### src/rtl/demux_pkg.sv
// Shared constants and bus-slicing helpers for the 1-to-4 buffered stream demux.
// Channel i of every packed per-channel bus lives at [i*W +: W].
package demux_pkg;

  localparam int NUM_CH = 4;
  localparam int SEL_W  = 2;

  // LSB position of channel ch in a packed bus of w-bit fields
  function automatic int slice_lsb(input int ch, input int w);
    return ch * w;
  endfunction

  function automatic logic [NUM_CH-1:0] sel_onehot(input logic [SEL_W-1:0] sel);
    logic [NUM_CH-1:0] oh;
    oh      = '0;
    oh[sel] = 1'b1;
    return oh;
  endfunction

endpackage

### src/rtl/demux_slot.sv
// One output channel: single-entry holding register, full bit and delivered-beat counter.
// Latency 1 cycle from load; a full slot draining this cycle may be refilled in the same cycle.
module demux_slot
  import demux_pkg::*;
#(
  parameter int DATA_W = 4,
  parameter int CNT_W  = 8
) (
  input  logic              clk,
  input  logic              rst_n,
  input  logic              load_i,
  input  logic [DATA_W-1:0] data_i,
  input  logic              ready_i,
  output logic              valid_o,
  output logic [DATA_W-1:0] data_o,
  output logic [CNT_W-1:0]  cnt_o,
  output logic              can_take_o
);

  logic              valid_q, valid_d;
  logic [DATA_W-1:0] data_q,  data_d;
  logic [CNT_W-1:0]  cnt_q,   cnt_d;
  logic              drain;

  assign drain      = valid_q & ready_i;
  assign can_take_o = ~valid_q | ready_i;

  always_comb begin
    valid_d = load_i | (valid_q & ~ready_i);
    data_d  = load_i ? data_i : data_q;
    // Counts the drained beat even when the slot is reloaded in the same cycle
    cnt_d   = cnt_q + CNT_W'(drain);
  end

  always_ff @(posedge clk or negedge rst_n) begin
    if (!rst_n) begin
      valid_q <= 1'b0;
      data_q  <= '0;
      cnt_q   <= '0;
    end else begin
      valid_q <= valid_d;
      data_q  <= data_d;
      cnt_q   <= cnt_d;
    end
  end

  assign valid_o = valid_q;
  assign data_o  = data_q;
  assign cnt_o   = cnt_q;

endmodule

### src/rtl/demux1to4_buf.sv
// Registered 1-to-4 stream demux with broadcast; 1-cycle latency, one beat/cycle/channel.
// in_ready is combinational from slot occupancy; broadcasts wait until all four slots can take.
module demux1to4_buf
  import demux_pkg::*;
#(
  parameter int DATA_W = 4,
  parameter int CNT_W  = 8
) (
  input  logic                     clk,
  input  logic                     rst_n,
  input  logic                     in_valid,
  output logic                     in_ready,
  input  logic [SEL_W-1:0]         in_sel,
  input  logic                     in_bcast,
  input  logic [DATA_W-1:0]        in_data,
  output logic [NUM_CH-1:0]        out_valid,
  input  logic [NUM_CH-1:0]        out_ready,
  output logic [NUM_CH*DATA_W-1:0] out_data,
  output logic [NUM_CH*CNT_W-1:0]  out_cnt
);

  logic [NUM_CH-1:0] can_take;
  logic [NUM_CH-1:0] sel_oh;
  logic [NUM_CH-1:0] target;
  logic [NUM_CH-1:0] load;
  logic              accept;

  assign sel_oh = sel_onehot(in_sel);
  assign target = in_bcast ? {NUM_CH{1'b1}} : sel_oh;

  // Broadcast needs every slot free so that it loads all four or none
  assign in_ready = in_bcast ? (&can_take) : (|(can_take & sel_oh));
  assign accept   = in_valid & in_ready;
  assign load     = accept ? target : '0;

  for (genvar g = 0; g < NUM_CH; g++) begin : g_slot
    localparam int DLSB = slice_lsb(g, DATA_W);
    localparam int CLSB = slice_lsb(g, CNT_W);

    demux_slot #(
      .DATA_W (DATA_W),
      .CNT_W  (CNT_W)
    ) u_slot (
      .clk        (clk),
      .rst_n      (rst_n),
      .load_i     (load[g]),
      .data_i     (in_data),
      .ready_i    (out_ready[g]),
      .valid_o    (out_valid[g]),
      .data_o     (out_data[DLSB +: DATA_W]),
      .cnt_o      (out_cnt[CLSB +: CNT_W]),
      .can_take_o (can_take[g])
    );
  end

endmodule

### config.mk
export PLATFORM = ihp-sg13g2
export DESIGN_NAME = demux1to4_buf
export DESIGN_NICKNAME = d
export VERILOG_FILES = /design/src/rtl/demux_pkg.sv /design/src/rtl/demux_slot.sv /design/src/rtl/demux1to4_buf.sv
export SDC_FILE = /design/constraint.sdc
export NUM_CORES = 1
export LEC_CHECK = 0
export ABC_CLOCK_PERIOD_IN_PS = 900
export BUFFER_PORTS_ARGS = -buffer_cell sg13g2_buf_4
export CAP_MARGIN = 20
export CORE_UTILIZATION = 45
export CTS_CLUSTER_DIAMETER = 100
export CTS_CLUSTER_SIZE = 7
export DETAILED_ROUTE_END_ITERATION = 16
export GPL_ROUTABILITY_DRIVEN = 1
export MAX_ROUTING_LAYER = Metal4
export PLACE_DENSITY = 0.76
export SYNTH_ARGS = -nofsm -noshare
export SYNTH_HDL_FRONTEND = slang
export SYNTH_SLANG_ARGS = --single-unit
### constraint.sdc
create_clock -name clk -period 0.9 [get_ports clk]
set_input_delay 0.09 -clock clk [delete_from_list [all_inputs] [get_ports clk]]
set_output_delay 0.09 -clock clk [all_outputs]
set_load 0.02 [all_outputs]
Word level (Yosys, flattened, before mapping):

Cells that the tools add are included.

* logic and storage cells: 52
* register bits after elaboration: 52
* output and inout bits: 53

* reduce and logical (&&, ||, !) cells: 3
* order comparisons: 2
* bitwise logic cells: 26
* mux-type cells: 5
* $add $sub $neg: 4

Operators with widths (number)
* $add A8 B1 Y8: 4
* $and A1 B1 Y1: 9
* $mux W4: 2
* $not A1 Y1: 8
* $or A1 B1 Y1: 8
* $and A4 B4 Y4: 1
* $reduce_and A4 Y1: 1
* $reduce_or A4 Y1: 1
* $lt A2 B3 Y1 const B: 1
* $demux W1 S2: 1
* $ge A2 B1 Y1 const B: 1
* $mux W1: 2
* $logic_and A1 B1 Y1: 1

Logic depth before layout (Yosys ltp):

Gate-level depths: netlist (run 1).

* word-level depth: 10
* mapped depth: 6

Modules after synthesis:

A second synthesis (run 1) with hierarchy kept.

* cell total of the unflattened synthesis: 176
* area total of the unflattened synthesis: 3979.0 sq um

By module, submodules not included
* demux_slot: instances 4, cells each 39, area each 948.9 sq um
* demux1to4_buf: instances 1, cells each 20, area each 183.3 sq um

Least setup slack after synthesis (run 1):

No wires, ideal clock.

* path type: reg2reg
* from: reg g_slot[2].u_slot.cnt_q[0]
* to: reg g_slot[2].u_slot.cnt_q[7]
* period minus slack after synthesis: 1050 ps
* path buffers: 0
* stages on the path, launching flop included: 6
* data arrival time: 925 ps
* setup slack: -150 ps
* cells stage by stage: dfrbpq_1 nand4_1 nor2_1 and4_1 nand2_1 xnor2_1

* longest elaborated chain between the ends: 1

Ends and longest elaborated chain
* from (decl): line demux_slot.sv:22 `logic [CNT_W-1:0] cnt_q, cnt_d;`
* from (signal assigned): line demux_slot.sv:43 `cnt_q <= cnt_d;`
* $add A8 B1 Y8: line demux_slot.sv:32 `cnt_d = cnt_q + CNT_W'(drain);`
* named net g_slot[2].u_slot.cnt_d[7]: line demux_slot.sv:22

The timed path passes the listed nets, and every way through them passes these cells.
A chain may end at the register's enable or synchronous reset.

Final worst setup path (run 1):

* from: reg g_slot[1].u_slot.valid_q
* to: out in_ready

* longest elaborated chain between the ends: 5

Ends and longest elaborated chain
* from (decl): line demux_slot.sv:20 `logic valid_q, valid_d;`
* from (signal assigned): line demux_slot.sv:41 `valid_q <= valid_d;`
* $not A1 Y1 *: line demux_slot.sv:26 `assign can_take_o = ~valid_q | ready_i;`
* $or A1 B1 Y1 *: line demux_slot.sv:26
* $and A4 B4 Y4: line demux1to4_buf.sv:32 `assign in_ready = in_bcast ? (&can_take) : (|(can_take & sel_oh));`
* $reduce_or A4 Y1: line demux1to4_buf.sv:32
* $mux W1 *: line demux1to4_buf.sv:32
* to (decl): line demux1to4_buf.sv:12 `output logic in_ready,`

Mark *: on every way between the ends. The rest lies on a longest branch, timed or not.

==> results of run 1 <==
## where the power goes
part / switching (W) / total [W] / internal [W]
Combinational: 0.000934 / 0.00209 / 0.00116
Clock: 0.000511 / 0.000931 / 0.000420
Sequential: 0.000340 / 0.00441 / 0.00407
## worst max-delay path: cells and delay by family (launching register included)
family                 cells  cell delay [ps]
and+or+nand+nor            1               70
muxes                      1              130
DFF                        1              190
AOI/OAI and AO/OA          2              160
buffers and inverters      2              230
## per-stage QoR
step | hold WS, ps | std cells | TNS (ps) | worst slack, ps
3_5_place_dp | 280 | 285 | -4440 | -209
6_report | 57.1 | 323 | -4020 | -206
3_3_place_gp | 272 | 285 | -3710 | -175
2_1_floorplan | 187 | 172 | -2310 | -125
4_1_cts | 49.8 | 324 | -3760 | -207
5_1_grt | 38.7 | 323 | -6410 | -266
## Yosys cell counts
cell type	n
sg13g2_and4_1	3
sg13g2_or2_1	1
sg13g2_nor2_1	5
sg13g2_nor2b_1	2
sg13g2_a221oi_1	1
sg13g2_and2_1	2
sg13g2_nand3_1	7
sg13g2_mux2_1	17
sg13g2_nand2b_2	6
sg13g2_buf_1	4
sg13g2_o21ai_1	3
sg13g2_xor2_1	9
sg13g2_nand2b_1	3
sg13g2_nand4_1	6
sg13g2_and3_1	1
sg13g2_inv_1	5
sg13g2_a21oi_1	6
sg13g2_dfrbpq_1	52
sg13g2_xnor2_1	23
sg13g2_nand2_1	15
sg13g2_buf_8	1
## state kept, by name, indices dropped and copies added (netlist names)
signal                 flops
g_slot.u_slot.data_o      16
g_slot.u_slot.cnt_o       32
g_slot.u_slot.valid_o      4
## cells by family (layout without fill, tap and decap cells)
logic type      count (synthesis)  in the layout  share of synthesized area
mux                            17             17                     0.0774
simple gates                   51             51                      0.123
xor+xnor                       32             32                      0.117
buf+inv                        10            161                     0.0200
compound gates                 10             10                     0.0241
flops                          52             52                      0.639
## cell type report
| type | instances | area, sq um |
|---|---|---|
| multi-input cells | 110 | 1400 |
| clock buffers | 12 | 152 |
| repair buffers | 140 | 1620 |
| flip-flops and latches | 52 | 2570 |
| fillers | 409 | 2700 |
| inverters | 5 | 27.2 |
| clock inverters | 4 | 21.8 |
## metal layers
| metal | global-route usage | routed length, um |
|---|---|---|
| Metal3 | 0.105 | 3440 |
| Metal2 | 0.178 | 4290 |
| Metal5 | - | 0 |
| Metal4 | 0 | 103 |
## how the worst max path moves through the flow
stage | endpoint | slack (ps)
after floorplan | g_slot[0].u_slot.data_o[0] | -130
after global placement | g_slot[1].u_slot.data_o[0] | -170
after detailed placement | g_slot[1].u_slot.data_o[2] | -210
after CTS | in_ready | -210
after global routing | in_ready | -270
final | in_ready | -210
## repair_timing
| item | CTS | global route |
|---|---|---|
| setup buffers | 26 | 23 |
| gates resized for setup | 14 | 13 |
| setup endpoints to repair | 36 | 43 |
| hold endpoints to repair | 0 | 0 |
| pin swaps | 10 | 3 |
==> implementation parameters, run 1 <==
Parameter                              Value

Outcome
  Result of the run    complete, but fails checks
  Violated checks    setup timing

Clocking
  CTS tree    built
  Master cell of the clock root buffer    sg13g2_buf_4
  Total clock buffers created by CTS    9
  CTS H-tree lvls    3
  Hold-fix buffer count after cts    0
  Clock slew at reported path FFs    50 ps
  Maximum root-to-sink buffer count    2
  Clock Sinks    52
  Clock Latency Late Sink    230 ps

Timing
  Worst slew pin tran    231 ps
  Number of max-slew violations in the final report    0
  Worst-case headroom to the max-slew limit    0.908
  Fin Clk Skew    4.31 ps
  Min Clock Period, post-route    1110 ps
  Max-fanout violation count    0
  Hold Fails Final Rpt    0
  Final worst-path cycle share    1.23
  Least setup slack across all paths after layout    -206 ps
  Number of setup violations in the final report    37
  F_max    904 MHz
  RSZ-0062 raised after global routing    true

Global route
  Via count of the first global-routing pass    1,867
  First-pass GRT wire length    12,200 um
  Maximum number of pins on one net before global-route repair    9
  Remaining global-route overflow    0
  Antenna violations before repair    0
  Tot GR Track Use    0.0955

Pwr
  Leakage power    214 nW
  Worst vdd rail ir drop    7.82 mV
  Pwr Density    1280 nW/um^2
  Pwr Total    0.00743 W

Routing
  Final routed DRC violation total    0
  Sum of routed wire length over all layers    7830 um
  TritonRoute pass-1 iters    4
  Routed via count    1,701
  First DRT Iteration DRCs    65
  Vias per cell    5.27
  WL/cell    24.2 um
  Number of antenna-violating nets in the routed design    0

Setup path
  Critical path's slowest cell    sg13g2_dfrbpq_2
  Worst r2r src    g_slot[1].u_slot.valid_o
  Cells traversed along the worst timing path    nand2b_2, mux2_1, a221oi_1, buf_2, a21oi_2, buf_4
  Critical path type    flip-flop to output pin
  Worst reg-to-reg path cell count    6
  Arrival time reported for the critical path endpoint    1020 ps
  Critical path required time    810 ps
  Worst reg2reg endpoint    g_slot[2].u_slot.data_o[3]
  Highest cell delay on the worst timing path    190 ps
  Kind of end point of the critical path    output pin
  Worst setup path start    g_slot[1].u_slot.valid_o
  Setup slack, reg-to-reg    -170 ps
  Kind of start point of the critical path    flip-flop
  Crit-path max FO    5

Place
  HPWL after detailed placement    5890 um
  Routability-driven placement congestion ratio    0.630
  Port bufs    66
  Placed cell areas    5350 sq um

Logic synthesis
  Cell variety after synth    21
  Area fraction of the dominant cell type after synthesis    0.639
  Synthesized area divided by synthesized cell count    23.2 sq um
  Top post-synthesis cells by area    sg13g2_dfrbpq_1, sg13g2_xnor2_1, sg13g2_mux2_1, sg13g2_xor2_1, sg13g2_nand2_1
  Cell area after synthesis    3990 sq um
  Number of synthesized register bits    52
  Cell taking the most area after synthesis    sg13g2_dfrbpq_1
  Instance count of the mapped netlist    172
  Post-synthesis sequential area ratio    0.639
  Number of warnings printed during yosys synthesis    1
  Post-Synthesis Net Count    186

Worst hold path
  Worst min path class    input pin to flip-flop
  Endpoint of the worst hold path    g_slot[2].u_slot.data_o[0]
  Number of cells on the worst hold path    2
  Hold path startpoint    in_data[0]

Floorplanning
  Vertical die dimension    129 um
  Total die area    16,700 sq um
  Initial core utilization    0.469
  Number of placement rows    24
  Die width    129 um
  Number of tap cells inserted    0
  Std-Cell Core Area    8490 sq um
  Boundary Pins    67

Flow run
  Max Cap Viol    0

Final layout
  Core utilization of the finished layout    0.682
  Most used cells in the layout excluding fill and tap cells    sg13g2_buf_4, sg13g2_buf_1, sg13g2_dfrbpq_1
  Post-route design area    5800 sq um
  Growth of design area from synthesis to finish    45.4%
  Post-layout nets    332
  Share of cells above drive strength 1    0.390
  ANT cells    0
  Most common library cell in the layout ignoring fill and taps    sg13g2_buf_4
No activity file was read; power rests on OpenSTA's default activity.
==> run 2, diff against run 1 <==
--- a/config.mk
+++ b/config.mk
@@ -5,7 +5,7 @@
 export SDC_FILE = /design/constraint.sdc
 export NUM_CORES = 1
 export LEC_CHECK = 0
-export ABC_CLOCK_PERIOD_IN_PS = 900
+export ABC_CLOCK_PERIOD_IN_PS = 1000
 export BUFFER_PORTS_ARGS = -buffer_cell sg13g2_buf_4
 export CAP_MARGIN = 20
 export CORE_UTILIZATION = 45
@@ -15,6 +15,8 @@
 export GPL_ROUTABILITY_DRIVEN = 1
 export MAX_ROUTING_LAYER = Metal4
 export PLACE_DENSITY = 0.76
+export SLEW_MARGIN = 10
 export SYNTH_ARGS = -nofsm -noshare
 export SYNTH_HDL_FRONTEND = slang
+export SYNTH_HIERARCHICAL = 1
 export SYNTH_SLANG_ARGS = --single-unit
==> constraint.sdc (replaced) <==
create_clock -name clk -period 1 [get_ports clk]
set_input_delay 0.1 -clock clk [delete_from_list [all_inputs] [get_ports clk]]
set_output_delay 0.1 -clock clk [all_outputs]
set_load 0.02 [all_outputs]
==> run 2 against run 1 <==
  * Sequential share of layout area increased by 2.7 points
  * Clock-buffer cell count decreased by 3
  * Final cell count decreased by 9.3%
  * Synthesized area decreased by 0.18%
  * Wire length decreased by 8.2%
  * Critical path type unchanged
  * The run still ends with setup timing unresolved
  * Non-clock buffer count decreased by 36
  * Largest power group unchanged
  * Power decreased by 13%
  * Utilization decreased by 4.3 points
  * Register-to-register slack improved by 110 ps
  * Combinational power decreased by 19%
  * First-iteration DRC count increased by 7.7%
==> implementation parameters, run 2 <==
Parameter                              Value

Outcome
  Result of the run    complete, but fails checks
  Violated checks    setup timing

Timing
  RSZ-0062 raised after global routing    true
  Hold Fails Final Rpt    0 (unchanged)
  Final worst-path cycle share    1.09
  Total negative setup slack    -815 ps (+3210 ps)
  Number of setup violations in the final report    21 (-43%)
  Final-layout worst hold slack    58.4 ps (+1.37 ps)
  F_max    921 MHz
  Least setup slack across all paths after layout    -85.7 ps (+120 ps)
  Number of max-slew violations in the final report    0 (unchanged)
  Min Clock Period, post-route    1090 ps
  Max-fanout violation count    0 (unchanged)
  Fin Clk Skew    3.26 ps (-1.06 ps)
  Worst slew pin tran    235 ps (+4.17 ps)
  Worst-case headroom to the max-slew limit    0.906 (-0.00166)

Pwr
  Clock network fraction of total power    0.122 (-0.003)
  Combinational share of power    0.263 (-0.019)
  Pwr Density    1190 nW/um^2 (-7.2%)
  Net switching fraction of the power    0.241 (+0.00125)
  Flop pwr share    0.615 (+0.022)
  P_sw    0.00156 W (-13%)
  Pwr Total    0.00646 W (-13%)
  Internal power component    0.00490 W (-13%)
  Worst vdd rail ir drop    6.88 mV (-12%)
  Leakage power    230 nW (+7.8%)

Logic synthesis
  Cell area after synthesis    3980 sq um (-0.18%)
  Area fraction of the dominant cell type after synthesis    0.640 (+0.00117)
  Number of synthesized register bits    52 (unchanged)
  Multiplexer area fraction after synthesis    0.0775 (+0.000141)
  Post-synthesis sequential area ratio    0.640 (+0.00117)
  Number of warnings printed during yosys synthesis    7 (+6)
  Most common cell in the synthesized netlist    sg13g2_dfrbpq_1
  Cell variety after synth    18 (-14%)
  Simple logic cell fraction of the synthesized area    0.144 (+0.0207)
  Xor and xnor area share after synthesis    0.117 (+0.000213)
  Cell taking the most area after synthesis    sg13g2_dfrbpq_1
  Post-Synthesis Net Count    190 (+2.2%)
  Post-synthesis compound-gate area fraction    0.0137 (-0.0104)
  Dominant combinational cell family by area after synthesis    simple AND/OR/NAND/NOR gates
  Instance count of the mapped netlist    176 (+2.3%)
  Most common library cells after synthesis    sg13g2_dfrbpq_1, sg13g2_xnor2_1, sg13g2_mux2_1, sg13g2_nand2_1, sg13g2_nand3_1
  Top post-synthesis cells by area    sg13g2_dfrbpq_1, sg13g2_xnor2_1, sg13g2_mux2_1, sg13g2_nand3_1, sg13g2_xor2_1
  Synthesized area divided by synthesized cell count    22.6 sq um (-2.5%)
  Most used flip-flop cell after synthesis    sg13g2_dfrbpq_1

Final layout
  Post-layout nets    305 (-8.1%)
  Core utilization of the finished layout    0.639 (-0.0434)
  Storage cell area    2550 sq um (-0.57%)
  Count of fill cells added during filler insertion    418 (+2.2%)
  Growth of design area from synthesis to finish    36.4%
  Number of flip-flops under the largest register name    32 (unchanged)
  Total area of multi-input combinational cells    1430 sq um (+1.8%)
  Most common library cell in the layout ignoring fill and taps    sg13g2_buf_4
  Post-route insts no fill    293 (-9.3%)
  Share of cells above drive strength 1    0.328 (-0.0624)
  Most used cells in the layout excluding fill and tap cells    sg13g2_buf_4, sg13g2_dfrbpq_1, sg13g2_buf_1
  ANT cells    0 (unchanged)

Setup path
  Critical path type    flip-flop to output pin
  Kind of end point of the critical path    output pin
  Arrival time reported for the critical path endpoint    990 ps (-30 ps)
  Critical path required time    900 ps (+90 ps)
  Kind of start point of the critical path    flip-flop
  Crit-path max FO    3 (-2)

Routing
  Number of antenna-violating nets in the routed design    0 (unchanged)
  WL/cell    24.5 um (+1.2%)
  First DRT Iteration DRCs    70 (+7.7%)
  Sum of routed wire length over all layers    7190 um (-8.2%)
  Final routed DRC violation total    0 (unchanged)
  Vias per cell    5.45 (+3.5%)
  Routed via count    1,597 (-6.1%)
  TritonRoute pass-1 iters    4 (unchanged)

Place
  HPWL after detailed placement    5650 um (-3.9%)
  Port bufs    66 (unchanged)
  Routability-driven placement congestion ratio    0.663 (+5.2%)
  Cell Count Post-Placement    270 (-5.3%)

Clocking
  CTS H-tree lvls    3 (unchanged)
  Master cell of the clock root buffer    sg13g2_buf_4
  Total clock buffers created by CTS    9 (unchanged)
  CTS tree    built
  Clock Sinks    52 (unchanged)
  Maximum root-to-sink buffer count    2 (unchanged)
  Clock Latency Late Sink    230 ps (about the same)
  Clock slew at reported path FFs    50 ps (about the same)

Global route
  Via count of the first global-routing pass    1,753 (-6.1%)
  Remaining global-route overflow    0 (unchanged)
  Tot GR Track Use    0.0876 (-0.00786)
  Maximum number of pins on one net before global-route repair    9 (unchanged)
  First-pass GRT wire length    11,200 um (-8.3%)
  Antenna violations before repair    0 (unchanged)

Floorplanning
  Total die area    16,600 sq um (-0.14%)
  Number of placement rows    24 (unchanged)
  Initial core utilization    0.469 (-0.000855)
  Boundary Pins    67 (unchanged)
  Number of tap cells inserted    0 (unchanged)
  Std-Cell Core Area    8490 sq um (unchanged)
  Die width    129 um (about the same)
  Vertical die dimension    129 um (about the same)

Flow run
  Max Cap Viol    0 (unchanged)

Worst hold path
  Worst min path class    input pin to asynchronous set/reset pin
==> run 2: cell count changes after synthesis, moves of 2 or more <==
| cell | before | now |
|---|---|---|
| sg13g2_nand2b_1 | 3 | 9 |
| sg13g2_nor3_1 | 0 | 8 |
| sg13g2_nand3_1 | 7 | 13 |
| sg13g2_nand2b_2 | 6 | 0 |
| sg13g2_nor2b_1 | 2 | 0 |
| sg13g2_a21oi_1 | 6 | 3 |
| sg13g2_buf_1 | 4 | 0 |
==> run 2: stage by stage <==
stage	instance area (sq um)	setup slack, ps
CTS	5360	-92.0
global placement	5170	-46.0
global route	5430	-205
finish	5430	-85.7
floorplan	4000	-48.0
detailed placement	5170	-75.2
==> run 2: final timing paths <==
path,slack [ps],cells after the start,to,startpoint
min in group clk,60,3,g_slot[1].u_slot/cnt_o[0],out_ready[1]
min,60,1,g_slot[0].u_slot/data_o[1],rst_n
max reg2reg,-60,7,g_slot[1].u_slot/data_o[3],g_slot[0].u_slot/valid_o
min reg2reg,280,1,g_slot[3].u_slot/cnt_o[7],g_slot[3].u_slot/cnt_o[7]
max,-90,6,in_ready,g_slot[2].u_slot/valid_o
max in group asynchronous,600,3,g_slot[3].u_slot/cnt_o[5],rst_n
==> run 2: layer usage <==
metal | vias to the layer above | GRT usage | routed length (um) | share of wire
Metal1 | 873 | - | - | -
Metal2 | 715 | 0.148 | 3740 | 0.52
Metal3 | 9 | 0.108 | 3410 | 0.47
Metal4 | 0 | 0 | 41 | 0.0057
Metal5 | - | - | 0 | 0
==> run 2: critical path, cell delays in order, from the launching register on <==
cell	delay [ps]
sg13g2_dfrbpq_2	190
sg13g2_nand2b_1	70
sg13g2_buf_2	90
sg13g2_mux2_1	110
sg13g2_o21ai_1	100
sg13g2_nand2_1	80
sg13g2_buf_4	100
==> run 2: what timing repair did <==
item / 4_1_cts / 5_1_grt
setup buffers: 4 / 6
hold buffers: 0 / 0
pin swaps: 5 / 3
endpoints found under the setup margin: 20 / 27
resized for setup: 2 / 2
==> run 2: area by class of cell <==
class / instances / share of cell area
inverters: 6 / 0.00602
multi-input cells: 118 / 0.263
flip-flops and latches: 52 / 0.470
repair buffers: 104 / 0.232
clock buffers: 9 / 0.0241
clock inverters: 4 / 0.00401
==> run 2: kinds of logic (layout without fill, tap and decap cells) <==
| logic type | after synthesis | after routing |
|---|---|---|
| buffers and inverters | 6 | 123 |
| muxes | 17 | 17 |
| and+or+nand+nor | 63 | 63 |
| xor gates and xnor gates | 32 | 32 |
| AOI/OAI and AO/OA | 6 | 6 |
| DFF | 52 | 52 |
==> run 2: power by group through the flow <==
stage | logic, W | clock network, W | registers [W]
after floorplan | 0.000390 | 0 | 0.00430
after global placement | 0.00167 | 0 | 0.00401
after detailed placement | 0.00171 | 0 | 0.00402
after CTS | 0.00172 | 0.000818 | 0.00399
after global routing | 0.00182 | 0.000906 | 0.00404
final | 0.00170 | 0.000786 | 0.00398
==> run 3, diff against run 2 <==
--- a/config.mk
+++ b/config.mk
@@ -5,7 +5,7 @@
 export SDC_FILE = /design/constraint.sdc
 export NUM_CORES = 1
 export LEC_CHECK = 0
-export ABC_CLOCK_PERIOD_IN_PS = 1000
+export ABC_CLOCK_PERIOD_IN_PS = 900
 export BUFFER_PORTS_ARGS = -buffer_cell sg13g2_buf_4
 export CAP_MARGIN = 20
 export CORE_UTILIZATION = 45
==> constraint.sdc (replaced) <==
create_clock -name clk -period 0.9 [get_ports clk]
set_input_delay 0.09 -clock clk [delete_from_list [all_inputs] [get_ports clk]]
set_output_delay 0.09 -clock clk [all_outputs]
set_load 0.02 [all_outputs]
==> run 3 against run 2 <==
  * The flow still finishes with violations (setup timing)
  * Die area unchanged
  * Clock skew about the same
  * Worst setup slack worse by 110 ps
  * Sequential power up 9.8%
  * First-iteration DRC count up 17%
  * Flip-flop and latch count unchanged
  * Global-route usage up 0.37 points
  * Critical endpoint unchanged
  * Clock-buffer cell count unchanged
  * Largest cell class unchanged
  * Utilization up 1.9 points
==> implementation parameters, run 3 (same netlist as run 2, synthesis figures left out) <==
Parameter                              Value

Setup path
  Kind of end point of the critical path    output pin
  Critical path required time    810 ps (-90 ps)
  Highest cell delay on the worst timing path    190 ps (about the same)
  Crit-path max FO    2 (-1)
  Critical path's slowest cell    sg13g2_dfrbpq_2
  Crit path depth    6 (unchanged)
  Cells traversed along the worst timing path    nand2b_1, buf_2, mux2_1, o21ai_1, nand2_2, buf_8
  Arrival time reported for the critical path endpoint    1010 ps (+20 ps)
  Critical path's top delay family    flip-flops
  Worst path bufs/invs    2 (unchanged)
  Critical path type    flip-flop to output pin
  Worst reg-to-reg path cell count    7 (unchanged)
  Kind of start point of the critical path    flip-flop

Routing
  Routed via count    1,664 (+4.2%)
  TritonRoute pass-1 iters    4 (unchanged)
  First DRT Iteration DRCs    82 (+17%)
  Sum of routed wire length over all layers    7500 um (+4.3%)
  Vias per cell    5.46 (about the same)
  Number of antenna-violating nets in the routed design    0 (unchanged)
  Final routed DRC violation total    0 (unchanged)
  WL/cell    24.6 um (+0.23%)

Outcome
  Violated checks    setup timing
  Result of the run    complete, but fails checks

Flow run
  Max Cap Viol    0 (unchanged)

Timing
  Min Clock Period, post-route    1100 ps
  Hold Fails Final Rpt    0 (unchanged)
  Total negative setup slack    -3480 ps (-2670 ps)
  Number of setup violations in the final report    22 (+4.8%)
  Max-fanout violation count    0 (unchanged)
  Final worst-path cycle share    1.22
  Fin Clk Skew    3.22 ps (-0.0335 ps)
  Worst-case headroom to the max-slew limit    0.914 (+0.00717)
  Number of max-slew violations in the final report    0 (unchanged)
  F_max    912 MHz
  Final-layout worst hold slack    53.9 ps (-4.52 ps)
  Least setup slack across all paths after layout    -196 ps (-111 ps)
  Worst slew pin tran    217 ps (-18.0 ps)
  RSZ-0062 raised after global routing    true

Floorplanning
  Initial core utilization    0.469 (unchanged)
  Number of tap cells inserted    0 (unchanged)
  Die width    129 um (unchanged)
  Boundary Pins    67 (unchanged)
  Total die area    16,600 sq um (unchanged)
  Number of placement rows    24 (unchanged)
  Std-Cell Core Area    8490 sq um (unchanged)
  Vertical die dimension    129 um (unchanged)

Final layout
  Post-layout nets    317 (+3.9%)
  Most used cells in the layout excluding fill and tap cells    sg13g2_buf_4, sg13g2_dfrbpq_1, sg13g2_buf_1
  Number of flip-flops under the largest register name    32 (unchanged)
  Count of fill cells added during filler insertion    418 (unchanged)
  Core utilization of the finished layout    0.659 (+0.0194)
  Growth of design area from synthesis to finish    40.5%
  Share of cells above drive strength 1    0.348 (+0.0199)
  Post-route design area    5590 sq um (+3.0%)
  ANT cells    0 (unchanged)
  Most common library cell in the layout ignoring fill and taps    sg13g2_buf_4

Place
  Port bufs    66 (unchanged)
  Placed cell areas    5270 sq um (+1.9%)
  HPWL after detailed placement    5930 um (+4.9%)
  Setup slack at placement    -192 ps (-117 ps)
  Routability-driven placement congestion ratio    0.670 (+1.1%)

Clocking
  Total clock buffers created by CTS    9 (unchanged)
  CTS tree    built
  Clock slew at reported path FFs    50 ps (about the same)
  CTS H-tree lvls    3 (unchanged)
  Master cell of the clock root buffer    sg13g2_buf_4
  Clock Sinks    52 (unchanged)
  Maximum root-to-sink buffer count    2 (unchanged)
  Clock Latency Late Sink    230 ps (about the same)
  Hold-fix buffer count after cts    0 (unchanged)

Pwr
  Leakage power    221 nW (-3.9%)
  Pwr Density    1300 nW/um^2 (+8.9%)
  Worst vdd rail ir drop    7.01 mV (+1.9%)

Global route
  Via count of the first global-routing pass    1,753 (unchanged)
  Tot GR Track Use    0.0913 (+0.00374)
  First-pass GRT wire length    11,600 um (+3.5%)
  Maximum number of pins on one net before global-route repair    9 (unchanged)
  Antenna violations before repair    0 (unchanged)
  Remaining global-route overflow    0 (unchanged)

Worst hold path
  Worst min path class    input pin to flip-flop
  Number of cells on the worst hold path    2
-- run 3: worst reg2reg max path: stages (launching register included) --
cell	delay, ps
sg13g2_dfrbpq_2	190
sg13g2_nand2b_1	50
sg13g2_nand4_1	160
sg13g2_o21ai_1	80
sg13g2_nand2_1	80
sg13g2_buf_1	80
sg13g2_nor2_2	140
sg13g2_mux2_1	200
-- run 3: routing by layer --
metal / track usage / wire length, um / up-vias
Metal1: - / - / 901
Metal2: 0.165 / 4030 / 749
Metal3: 0.105 / 3420 / 14
Metal4: 0 / 60 / 0
Metal5: - / 0 / -
-- run 3: what timing repair did --
action                                  4_1_cts  5_1_grt
endpoints found under the setup margin       28       34
setup buffers                                 4        6
pin swaps                                     6        7
resized for setup                             7       13
hold endpoints to repair                      0        0
-- run 3: path summary, 6_finish.rpt --
| path | from | to | slack, ps |
|---|---|---|---|
| max | g_slot[0].u_slot/valid_o | in_ready | -200 |
| min | in_data[1] | g_slot[1].u_slot/data_o[1] | 50 |
| max reg2reg | g_slot[0].u_slot/valid_o | g_slot[1].u_slot/data_o[0] | -190 |
| min reg2reg | g_slot[1].u_slot/cnt_o[7] | g_slot[1].u_slot/cnt_o[7] | 270 |
| max in group asynchronous | rst_n | g_slot[2].u_slot/data_o[1] | 540 |
| min in group asynchronous | rst_n | g_slot[3].u_slot/valid_o | 70 |
-- run 3: area by class of cell --
class / count / area, sq um / area share
sequential: 52 / 2550 / 0.457
timing repair buffer: 116 / 1370 / 0.244
clock inverter: 4 / 21.8 / 0.00389
inverter: 6 / 32.7 / 0.00584
multi-input combinational: 118 / 1490 / 0.266
clock buffer: 9 / 131 / 0.0234
-- run 3: metrics by stage --
| step | cells | power (W) |
|---|---|---|
| after floorplan | 176 | 0.00522 |
| after global placement | 282 | 0.00638 |
| after detailed placement | 282 | 0.00643 |
| after CTS | 299 | 0.00731 |
| after global routing | 305 | 0.00760 |
| final | 305 | 0.00725 |
-- run 3: power by group --
| part | total [W] | switching, W | internal (W) |
|---|---|---|---|
| clock network | 0.000863 | 0.000481 | 0.000382 |
| logic | 0.00202 | 0.000921 | 0.00110 |
| registers | 0.00437 | 0.000348 | 0.00402 |
| total | 0.00725 | 0.00175 | 0.00550 |
